<file path="src/rtl/acc_display_pkg.sv">
// Shared constants for the accumulator display: segment table, FSM states, BCD sizing.
// Segment patterns are active-low in {g,f,e,d,c,b,a} order.
package acc_display_pkg;

    localparam int BCD_DIGITS = 4;
    localparam int BCD_W      = 4 * BCD_DIGITS;

    localparam logic [6:0] SEG_BLANK = 7'h7F;
    localparam logic [6:0] SEG_MINUS = 7'h3F;

    // Entry i is the pattern for decimal digit i.
    localparam logic [9:0][6:0] SEG_DIGIT = {
        7'h10, 7'h00, 7'h78, 7'h02, 7'h12,
        7'h19, 7'h30, 7'h24, 7'h79, 7'h40
    };

    typedef enum logic [1:0] {
        ST_IDLE = 2'd0,
        ST_CONV = 2'd1,
        ST_DONE = 2'd2
    } state_t;

    // Double-dabble correction applied before each shift.
    function automatic logic [BCD_W-1:0] bcd_add3(input logic [BCD_W-1:0] b);
        logic [BCD_W-1:0] r;
        r = b;
        for (int i = 0; i < BCD_DIGITS; i++) begin
            if (r[4*i +: 4] >= 4'd5) begin
                r[4*i +: 4] = r[4*i +: 4] + 4'd3;
            end
        end
        return r;
    endfunction

endpackage

</file>
<file path="src/rtl/acc_display_seg7_enc.sv">
// seg7_enc: one BCD digit to an active-low 7-segment pattern.
// Latency: combinational. Backpressure: none; codes above 9 show blank.
module seg7_enc
    import acc_display_pkg::*;
(
    input  logic [3:0] bcd,
    output logic [6:0] seg
);

    always_comb begin
        seg = SEG_BLANK;
        case (bcd)
            4'd0: seg = SEG_DIGIT[0];
            4'd1: seg = SEG_DIGIT[1];
            4'd2: seg = SEG_DIGIT[2];
            4'd3: seg = SEG_DIGIT[3];
            4'd4: seg = SEG_DIGIT[4];
            4'd5: seg = SEG_DIGIT[5];
            4'd6: seg = SEG_DIGIT[6];
            4'd7: seg = SEG_DIGIT[7];
            4'd8: seg = SEG_DIGIT[8];
            4'd9: seg = SEG_DIGIT[9];
            default: seg = SEG_BLANK;
        endcase
    end

endmodule

</file>
<file path="src/rtl/acc_display.sv">
// acc_display: signed accumulator value to sign + 4 decimal 7-segment digits (double dabble).
// Latency: WIDTH+1 edges from accepted load to valid. Backpressure: load ignored while busy.
// ACC_DISPLAY_ZERO_BLANK_EN blanks leading zeros on hex3..hex1.
module acc_display
    import acc_display_pkg::*;
#(
    parameter int WIDTH = 14
) (
    input  logic                    clk,
    input  logic                    reset,
    input  logic signed [WIDTH-1:0] value_in,
    input  logic                    load,
    output logic                    busy,
    output logic                    valid,
    output logic [6:0]              hex0,
    output logic [6:0]              hex1,
    output logic [6:0]              hex2,
    output logic [6:0]              hex3,
    output logic [6:0]              hex_sign
);

`ifdef ACC_DISPLAY_ZERO_BLANK_EN
    localparam bit ZERO_BLANK = 1'b1;
`else
    localparam bit ZERO_BLANK = 1'b0;
`endif

    localparam int CNT_W = $clog2(WIDTH);
    localparam logic [6:0] LEAD_ZERO = ZERO_BLANK ? SEG_BLANK : SEG_DIGIT[0];

    state_t           state;
    logic [CNT_W-1:0] cnt;
    logic [BCD_W-1:0] bcd_q;
    logic [WIDTH-1:0] mag_q;
    logic             sign_q;

    logic [WIDTH-1:0] mag_init;
    logic [BCD_W-1:0] bcd_adj;
    logic [6:0]       seg [BCD_DIGITS];

    // Two's-complement negate as unsigned keeps the most-negative input exact.
    assign mag_init = value_in[WIDTH-1] ? (~value_in) + {{(WIDTH-1){1'b0}}, 1'b1}
                                        : value_in;
    assign bcd_adj  = bcd_add3(bcd_q);

    for (genvar i = 0; i < BCD_DIGITS; i++) begin : g_enc
        seg7_enc u_enc (
            .bcd (bcd_q[4*i +: 4]),
            .seg (seg[i])
        );
    end

    always_ff @(posedge clk) begin
        if (reset) begin
            state    <= ST_IDLE;
            busy     <= 1'b0;
            valid    <= 1'b0;
            cnt      <= '0;
            bcd_q    <= '0;
            mag_q    <= '0;
            sign_q   <= 1'b0;
            hex0     <= SEG_DIGIT[0];
            hex1     <= LEAD_ZERO;
            hex2     <= LEAD_ZERO;
            hex3     <= LEAD_ZERO;
            hex_sign <= SEG_BLANK;
        end else begin
            valid <= 1'b0;
            case (state)
                ST_IDLE: begin
                    if (load && !busy) begin
                        sign_q <= value_in[WIDTH-1];
                        mag_q  <= mag_init;
                        bcd_q  <= '0;
                        cnt    <= '0;
                        busy   <= 1'b1;
                        state  <= ST_CONV;
                    end
                end
                ST_CONV: begin
                    bcd_q <= {bcd_adj[BCD_W-2:0], mag_q[WIDTH-1]};
                    mag_q <= {mag_q[WIDTH-2:0], 1'b0};
                    cnt   <= cnt + CNT_W'(1);
                    if (cnt == CNT_W'(WIDTH - 1)) begin
                        state <= ST_DONE;
                    end
                end
                ST_DONE: begin
                    hex0     <= seg[0];
                    hex1     <= (ZERO_BLANK && bcd_q[BCD_W-1:4] == '0)  ? SEG_BLANK : seg[1];
                    hex2     <= (ZERO_BLANK && bcd_q[BCD_W-1:8] == '0)  ? SEG_BLANK : seg[2];
                    hex3     <= (ZERO_BLANK && bcd_q[BCD_W-1:12] == '0) ? SEG_BLANK : seg[3];
                    hex_sign <= (sign_q && bcd_q != '0) ? SEG_MINUS : SEG_BLANK;
                    valid    <= 1'b1;
                    busy     <= 1'b0;
                    state    <= ST_IDLE;
                end
                default: begin
                    state <= ST_IDLE;
                    busy  <= 1'b0;
                end
            endcase
        end
    end

endmodule

</file>
<file path="config.mk">
export PLATFORM = ihp-sg13g2
export DESIGN_NAME = acc_display
export DESIGN_NICKNAME = d
export VERILOG_FILES = /design/src/rtl/acc_display_pkg.sv /design/src/rtl/acc_display_seg7_enc.sv /design/src/rtl/acc_display.sv
export SDC_FILE = /design/constraint.sdc
export NUM_CORES = 1
export LEC_CHECK = 0
export ABC_AREA = 1
export BUFFER_PORTS_ARGS = -buffer_cell sg13g2_buf_2
export CAP_MARGIN = 5
export CORE_UTILIZATION = 42
export CTS_CLUSTER_SIZE = 4
export DETAILED_ROUTE_END_ITERATION = 7
export SLEW_MARGIN = 5
export SYNTH_ARGS = -nofsm -noshare
export SYNTH_HDL_FRONTEND = slang
export SYNTH_SLANG_ARGS = --single-unit
</file>
<file path="constraint.sdc">
create_clock -name clk -period 1.9 [get_ports clk]
set_clock_uncertainty 0.2 [all_clocks]
set_input_delay 0.19 -clock clk [delete_from_list [all_inputs] [get_ports clk]]
set_output_delay 0.19 -clock clk [all_outputs]
set_load 0.01 [all_outputs]
</file>
* Word-level counts from Yosys, hierarchy flattened
Memory sizes are Yosys's and may differ from the RTL's. A register that Yosys moved wholly into a read port is not among the register bits.
Cells that the tools add are included.
** Storage, ports and cells
- Register bits after elaboration :: 46
- Bits in read-only memories :: 448
- Bits of input ports :: 17
- Output and inout bits :: 37
- Word-level logic and storage cells :: 57
- Memories kept :: 4
** Cells by class
- $add $sub $neg :: 6
- $lt $le $gt $ge :: 4
- Eq/ne operators :: 5
- Multiplexer cells :: 18
- Bitwise logic cells :: 2
- Reduce and logical (&&, ||, !) cells :: 10
** Memories
- (name not given) :: words 16, bits a word 7, rd ports 1, clocked after Yosys merged registers in 1, wr ports 0, RTL line acc_display_seg7_enc.sv:12 : case (bcd)
- (name not given) :: words 16, bits a word 7, rd ports 1, clocked after Yosys merged registers in 1, wr ports 0, RTL line acc_display_seg7_enc.sv:12
- (name not given) :: words 16, bits a word 7, rd ports 1, clocked after Yosys merged registers in 1, wr ports 0, RTL line acc_display_seg7_enc.sv:12
- (name not given) :: words 16, bits a word 7, rd ports 1, clocked after Yosys merged registers in 1, wr ports 0, RTL line acc_display_seg7_enc.sv:12
** Operator list (count)
- one-hot mux 16 bit (2 select lines) :: 1
- 2-to-1 mux 14 bit :: 2
- one-hot mux 14 bit (2 select lines) :: 1
- greater-or-equal comparator 4 x 3 -> 1 bit (second input constant) :: 4
- 2-to-1 mux 16 bit :: 1
- 2-to-1 mux 4 bit :: 4
- nonzero test 16 bit :: 1
- adder 14 x 1 -> 14 bit (second input constant) :: 1
- inverter 14 bit :: 1
- adder 4 x 2 -> 4 bit (second input constant) :: 3
- one-hot mux 4 bit (2 select lines) :: 1
- AND reduction 2 bit :: 4
- 2-to-1 mux 7 bit :: 1
- adder 4 x 1 -> 4 bit (second input constant) :: 1
- == test 4 bit (second input constant) :: 1
- 2-to-1 mux 2 bit :: 2
- != test 2 bit (second input constant) :: 2
- one-hot mux 2 bit (2 select lines) :: 1
- adder 3 x 2 -> 3 bit (second input constant) :: 1
- 2-to-1 mux 3 bit :: 1
- == test 2 x 1 -> 1 bit (second input constant) :: 1
- == test 2 bit (second input constant) :: 1
- logical AND 1 bit :: 2
- zero test 2 bit :: 1
- 5 further kinds :: 6

* Logic depth before layout (Yosys ltp)
Gate-level depths: netlist (run 1).
- Depth after elaboration :: 5
- Mapped depth :: 10
- Mapped depth without buffers :: 10

* By module
Synthesis (run 1) repeated with hierarchy kept, for this count alone.
** Second synthesis, totals
- Cells, all modules :: 519
- Area total of the unflattened synthesis :: 7052.1 µm²
** By module, submodules not included
- acc_display :: times used 1, cells each 411, area each 6152.3 µm², seq. area each 3331.2 µm²
- seg7_enc :: times used 4, cells each 27, area each 224.9 µm², seq. area each 0.0 µm²

* Worst setup path before layout (run 1)
OpenSTA, ideal clock, no wires.
- Path kind :: in2reg
- From :: in value_in[0]
- To :: reg mag_q[13]
- Library setup time :: 0.126 ns
- Arrival :: 0.974 ns
- Data required time :: 1.574 ns
- Path slack :: 0.600 ns
- Stages :: 8
- Path buffers :: 0
- Path through :: nor2_2 > nand4_1 > nor3_2 > nand2_2 > nor3_2 > nand3_1 > nand3b_1 > a21oi_1
** On the way
- Longest elaborated chain between the ends :: 5
** RTL lines
- start: declaration :: RTL line acc_display.sv:11 : input logic signed [WIDTH-1:0] value_in,
- inverter 14 bit :: RTL line acc_display.sv:42 : assign mag_init = value_in[WIDTH-1] ? (~value_in) + {{(WIDTH-1){1'b0}}, 1'b1}
- adder 14 x 1 -> 14 bit :: RTL line acc_display.sv:42
- 2-to-1 mux 14 bit :: RTL line acc_display.sv:42
- 2-to-1 mux 14 bit :: RTL line acc_display.sv:71 : if (load && !busy) begin
- one-hot mux 14 bit (2 select lines) :: RTL line acc_display.sv:69 : case (state)
- end signal: assignment :: RTL line acc_display.sv:73 : mag_q <= mag_init;
- end signal: assignment :: RTL line acc_display.sv:82 : mag_q <= {mag_q[WIDTH-2:0], 1'b0};
- end: declaration :: RTL line acc_display.sv:34 : logic [WIDTH-1:0] mag_q;
Every way passes these cells. The select of a mux whose other input is x is not followed.
A chain may end at the register's enable or synchronous reset.

* Worst setup path in the final report (run 1)
- From :: reg state[0]
- To :: reg mag_q[3]
** On the way
- Longest elaborated chain between the ends :: 3
- Elaborated cells between the ends (all ways) :: 6
- Classes of those cells :: eq/ne: 2; mux: 1; reduce/logical: 3
** RTL lines
- start: declaration :: RTL line acc_display.sv:31 : state_t state;
- start signal: assignment :: RTL line acc_display.sv:55 : state <= ST_IDLE;
- start signal: assignment :: RTL line acc_display.sv:77 : state <= ST_CONV;
- start signal: assignment :: RTL line acc_display.sv:85 : state <= ST_DONE;
- == test 2 x 1 -> 1 bit or zero test 2 bit (tied branches) :: RTL line acc_display.sv:69
- nonzero test 2 bit (no line) or != test 2 bit (tied branches)
- AND reduction 2 bit (no line)
Several ways; a longest one is shown, not always the timed one.

==> results of run 1 <==
-- power by group --
| part | switching, mW | internal (mW) | total, mW |
|---|---|---|---|
| Sequential | 0.0177 | 1.99 | 2.01 |
| Clock | 0.411 | 0.653 | 1.06 |
| Combinational | 0.153 | 0.0867 | 0.240 |
| Total | 0.581 | 2.73 | 3.31 |
-- per-stage QoR --
stage | worst slack [ns] | utilization | cells | hold WS [ns] | area [sq um]
floorplan | 0.600 | - | 545 | 0.0656 | 7190
global placement | 0.444 | 0.503 | 593 | 0.0776 | 7620
detailed placement | 0.398 | 0.503 | 593 | 0.0860 | 7620
CTS | 0.00128 | 0.552 | 640 | 0.00766 | 8370
global route | 0.0486 | 0.553 | 643 | 0.0111 | 8380
finish | 0.169 | 0.553 | 643 | 0.0274 | 8380
-- sequential cells by signal, summed over array words and instances (netlist names) --
name / cells
state: 2
cnt: 4
busy: 1
hex3: 7
hex1: 7
hex2: 7
sign_q: 1
hex0: 7
mag_q: 14
valid: 1
bcd_q: 16
hex_sign: 1
-- cell families after synthesis --
kind of cell              after synthesis  synth area share
DFF                                    68             0.500
other                                   1           0.00109
and+or+nand+nor                       178             0.222
buffers and inverters                  79            0.0719
xor gates and xnor gates                6            0.0131
AOI/OAI and AO/OA                     140             0.191
-- worst paths after layout --
| path | to | slack (ns) | cells past startpoint |
|---|---|---|---|
| max | mag_q[3] | 0.17 | 9 |
| min | mag_q[1] | 0.03 | 5 |
| max reg2reg | mag_q[3] | 0.17 | 9 |
| min reg2reg | cnt[3] | 0.09 | 1 |
-- worst max-delay path, cell delays in order (launching register included) --
cell	delay, ns
dfrbpq_1	0.23
inv_1	0.09
nor2_1	0.10
buf_1	0.19
buf_1	0.18
a21oi_1	0.06
o21ai_1	0.04
dlygate4sd3_1	0.38
nand3_1	0.07
o21ai_1	0.05
-- cell usage after synthesis --
master / count
nor2b_1: 3
nor4_1: 4
nor3_2: 2
a22oi_1: 2
nand2_2: 2
o21ai_1: 79
nand2b_1: 4
buf_1: 22
nand3b_1: 4
nor3_1: 10
xor2_1: 2
inv_2: 1
dfrbpq_1: 68
xnor2_1: 4
tiehi: 1
a21oi_1: 59
inv_1: 54
nor2_1: 53
nand4_1: 7
buf_2: 2
nand2_1: 53
nor2_2: 3
nand3_1: 31
and2_1: 2
-- what timing repair did --
action                                 4_1_cts  5_1_grt
endpoints found under the hold margin       18        0
setup buffers                                0        4
hold buffers                                18        0
setup endpoints to repair                    0        1
-- area by class of cell --
class / count / area (sq um) / area share
clock buffers: 17 / 392 / 0.0467
clock inverters: 12 / 65.3 / 0.00779
inverters: 55 / 301 / 0.0359
multi-input cells: 324 / 2840 / 0.339
flip-flops and latches: 68 / 3330 / 0.397
tie cells: 74 / 537 / 0.0641
repair buffers: 93 / 916 / 0.109
-- routing by layer --
metal   GRT usage  wire, um  up-vias  part of all wire
Metal5          0         0        -                 0
Metal4          0       435        0             0.033
Metal3      0.114      5840       82              0.45
Metal2      0.172      6760     1518              0.52
Metal1          -         -     1889                 -
-- placed cells by master, fill, tap and decap left out, drive strengths merged --
cell type,n
a21oi,59
a22oi,2
and2,2
buf,93
dfrbpq,68
dlygate4sd3,17
inv,67
nand2,55
nand2b,4
nand3,31
nand3b,4
nand4,7
nor2,56
nor2b,3
nor3,12
nor4,4
o21ai,79
tiehi,74
xnor2,4
xor2,2
==> results.cfg, run 1 <==
[sta]
slew_headroom = 0.898
final_hold_viol_count = 0
layout_min_cycle_time_ns = 1.73
drv_fanout = 1
slew_viol_final = 0
fin_crit_sh = 0.911
fin_tns_setup_ns = 0
rsz0062_at_grt = no
tightest_slew_ns = 0.255
fmax_mhz = 578
setup_viol = 0

[route]
num_vias = 3489
drt-vias-per-instance = 5.43
drc = 0
ant_nets = 0
wire_per_inst_um = 20.3
drt-total-wl_mm = 13.0
drt-pass1-iter-count = 4
drtIter0Drc = 158

[clock_tree]
clk_pin_slew_ns = 0.03
htree_levels = 4
clock_latency_ns = 0.33
cts_buffers = 17
clockRootBuffer = buf_4
cts_max_path_buffers = 2
cts_resized = 0
cts_tree = done
clkSinkCount = 68

[die]
nWellTaps = 0
initial_core_util = 0.439
die_w_um = 161
die_h_um = 161
die-area_sq_mm = 0.0259
rows = 32
core-area_sq_mm = 0.0152
ios = 54

[setup_path]
worstPathArrival_ns = 1.73
end_kind = flip-flop
critPathKind = reg2reg
crit_start = state[0]
worst_setup_path_start_kind = flip-flop
critPathRequiredTime_ns = 1.90
reg2reg_from = state[0]
cp_max_fo = 7

[layout]
nets = 650
drive_gt1_frac = 0.114
area_growth_pct = 25.9
antenna_cells = 0
fillers = 883

[synthesis]
syn_avg_cell_area_sq_um = 14.1
synth_area_leaders = dfrbpq_1 50%, o21ai_1 11%, a21oi_1 8.0%, nand2_1 5.8%, nor2_1 5.8%
yosys.area.top_type = dfrbpq_1
synth_warnings = 1
synth_top_cell_area_share = 0.500
syn_area_sq_mm = 0.00666
synth_cells = 472
ys_seq_area_frac = 0.500
synth_cell_types = 24
yosys_register_bits = 68

[power]
power_leakage_nw = 458
finalPower_mw = 3.31
power_density_mw_per_mm2 = 395
ir_drop_mv = 8.53

[placed_design]
io_buffers = 47
globalplace.congestion = 0.480
dp_hpwl_mm = 9.89

[min_path]
hold_class = in2reg
hold_start = value_in[1]

[run_status]
violations = fanout limit
status = complete, but fails checks

[global_route]
grt_pass1_wl_mm = 20.8
grt-ovfl-total = 0
grtUsageTotal = 0.0698
grt_max_degree = 17
grt_pass1_vias = 3524
antenna_found_initial = 0

[flow_run]
maxCapViolCount = 0
Note: power is estimated with default switching activity, not from simulation.
==> run 2: changes to the inputs <==
Settings changed: RECOVER_POWER from default to 100.
==> run 2 against run 1 <==
Sequential share of layout area is 0.44 points higher. Total power hardly changed. Fmax is 0.43% lower. Cell count stayed put. Critical path depth is 1 higher. Sequential cell count stayed put. The run still ends with fanout limit unresolved. Critical path type is now in2reg. Non-clock buffer count stayed put. Utilization is 0.61 points lower. Wire length is 0.46% lower.
==> results.cfg, run 2 (synthesis gave the netlist of run 1 again) <==
[sta]
fmax_mhz = 575
slew_headroom = 0.896
final_hold_viol_count = 0
setup_viol = 0
fin_crit_sh = 0.915
slew_viol_final = 0
fin_tns_setup_ns = 0
fin_hold_ws_ns = 0.00599
layout_min_cycle_time_ns = 1.74
rsz0062_at_grt = no
tightest_slew_ns = 0.260
drv_fanout = 1
setup_ws_ns = 0.161

[power]
ir_drop_mv = 6.66
power_density_mw_per_mm2 = 399
power_leakage_nw = 459

[die]
nWellTaps = 0
core-area_sq_mm = 0.0152
ios = 54
die-area_sq_mm = 0.0259
die_w_um = 161
rows = 32
die_h_um = 161
initial_core_util = 0.439

[clock_tree]
cts_tree = done
clk_pin_slew_ns = 0.03
cts_buffers = 17
htree_levels = 4
clkSinkCount = 68
clock_latency_ns = 0.33
cts_max_path_buffers = 2
clockRootBuffer = buf_4

[setup_path]
critPathRequiredTime_ns = 1.91
cp_max_fo = 4
r2r_setup_slack_ns = 0.21
worst_setup_path_start_kind = input port
end_kind = flip-flop
worstPathArrival_ns = 1.75
critPathKind = in2reg

[route]
num_vias = 3529
drt-total-wl_mm = 13.0
drt-vias-per-instance = 5.49
drc = 0
ant_nets = 0
drt-pass1-iter-count = 4
wire_per_inst_um = 20.2
drtIter0Drc = 177

[placed_design]
dp_hpwl_mm = 9.89
io_buffers = 47
dp_cells = 593
place_ws_ns = 0.398
globalplace.congestion = 0.480

[run_status]
status = complete, but fails checks
violations = fanout limit

[layout]
layout_common_cells = 79 x o21ai_1, 74 x tiehi, 68 x dfrbpq_1
antenna_cells = 0
final_common_cell = o21ai_1
fillers = 893
largest_reg_flops = 16
regMostFlops = bcd_q
final-instance-count-excl-fill = 643
reg_top3 = bcd_q x16, mag_q x14
area_growth_pct = 24.5
drive_gt1_frac = 0.0498
nets = 650

[global_route]
antenna_found_initial = 0
grt-ovfl-total = 0
grt_pass1_wl_mm = 20.8
grt_pass1_vias = 3524
grtUsageTotal = 0.0698
grt_max_degree = 17

[min_path]
hold_class = in2reg

[flow_run]
maxCapViolCount = 0
## run 2: layout make-up
type / count / area [sq um] / area share
Tie cell: 74 / 537 / 0.0648
Inverter: 55 / 299 / 0.0361
Timing Repair Buffer: 93 / 855 / 0.103
Clock inverter: 12 / 65.3 / 0.00788
Multi-Input combinational cell: 324 / 2810 / 0.339
Clock buffer: 17 / 392 / 0.0473
Sequential cell: 68 / 3330 / 0.402
## run 2: where the power goes
group / switching [mW] / internal (mW)
sequential: 0.0176 / 1.99
combinational: 0.151 / 0.0844
clock: 0.414 / 0.653
total: 0.582 / 2.73
## run 2: worst max-delay path, stage by stage
cell and delay (ns):
dlygate4sd3_1 0.36, buf_1 0.10, nor2_1 0.10, nand4_1 0.20, nor3_1 0.22, nand2_2 0.09
nor3_1 0.13, nand3_1 0.15, nand3b_1 0.14, a21oi_1 0.07
## run 2: final timing paths
path	cells past startpoint	startpoint	to
min	5	value_in[1]	mag_q[1]
max reg2reg	9	state[0]	mag_q[3]
max	10	value_in[0]	mag_q[13]
min reg2reg	1	cnt[3]	cnt[3]
## run 2: routing by layer
metal	vias to the layer above	global-route usage	wire length (um)
Metal2	1559	0.172	6720
Metal4	0	0	394
Metal1	1890	-	-
Metal5	-	0	0
Metal3	80	0.114	5870
## run 2: what timing repair did
item,4_1_cts,5_1_grt
setup buffers,0,4
setup endpoints to repair,0,1
hold endpoints to repair,18,0
gates resized for setup,0,0
hold buffers,18,0
## run 2: stage by stage
stage          utilization  instance area (sq um)  total power, mW
2_1_floorplan            -                   7190             2.16
3_3_place_gp         0.503                   7620             2.23
3_5_place_dp         0.503                   7620             2.23
4_1_cts              0.552                   8370             3.34
5_1_grt              0.547                   8290             3.44
6_report             0.547                   8290             3.31
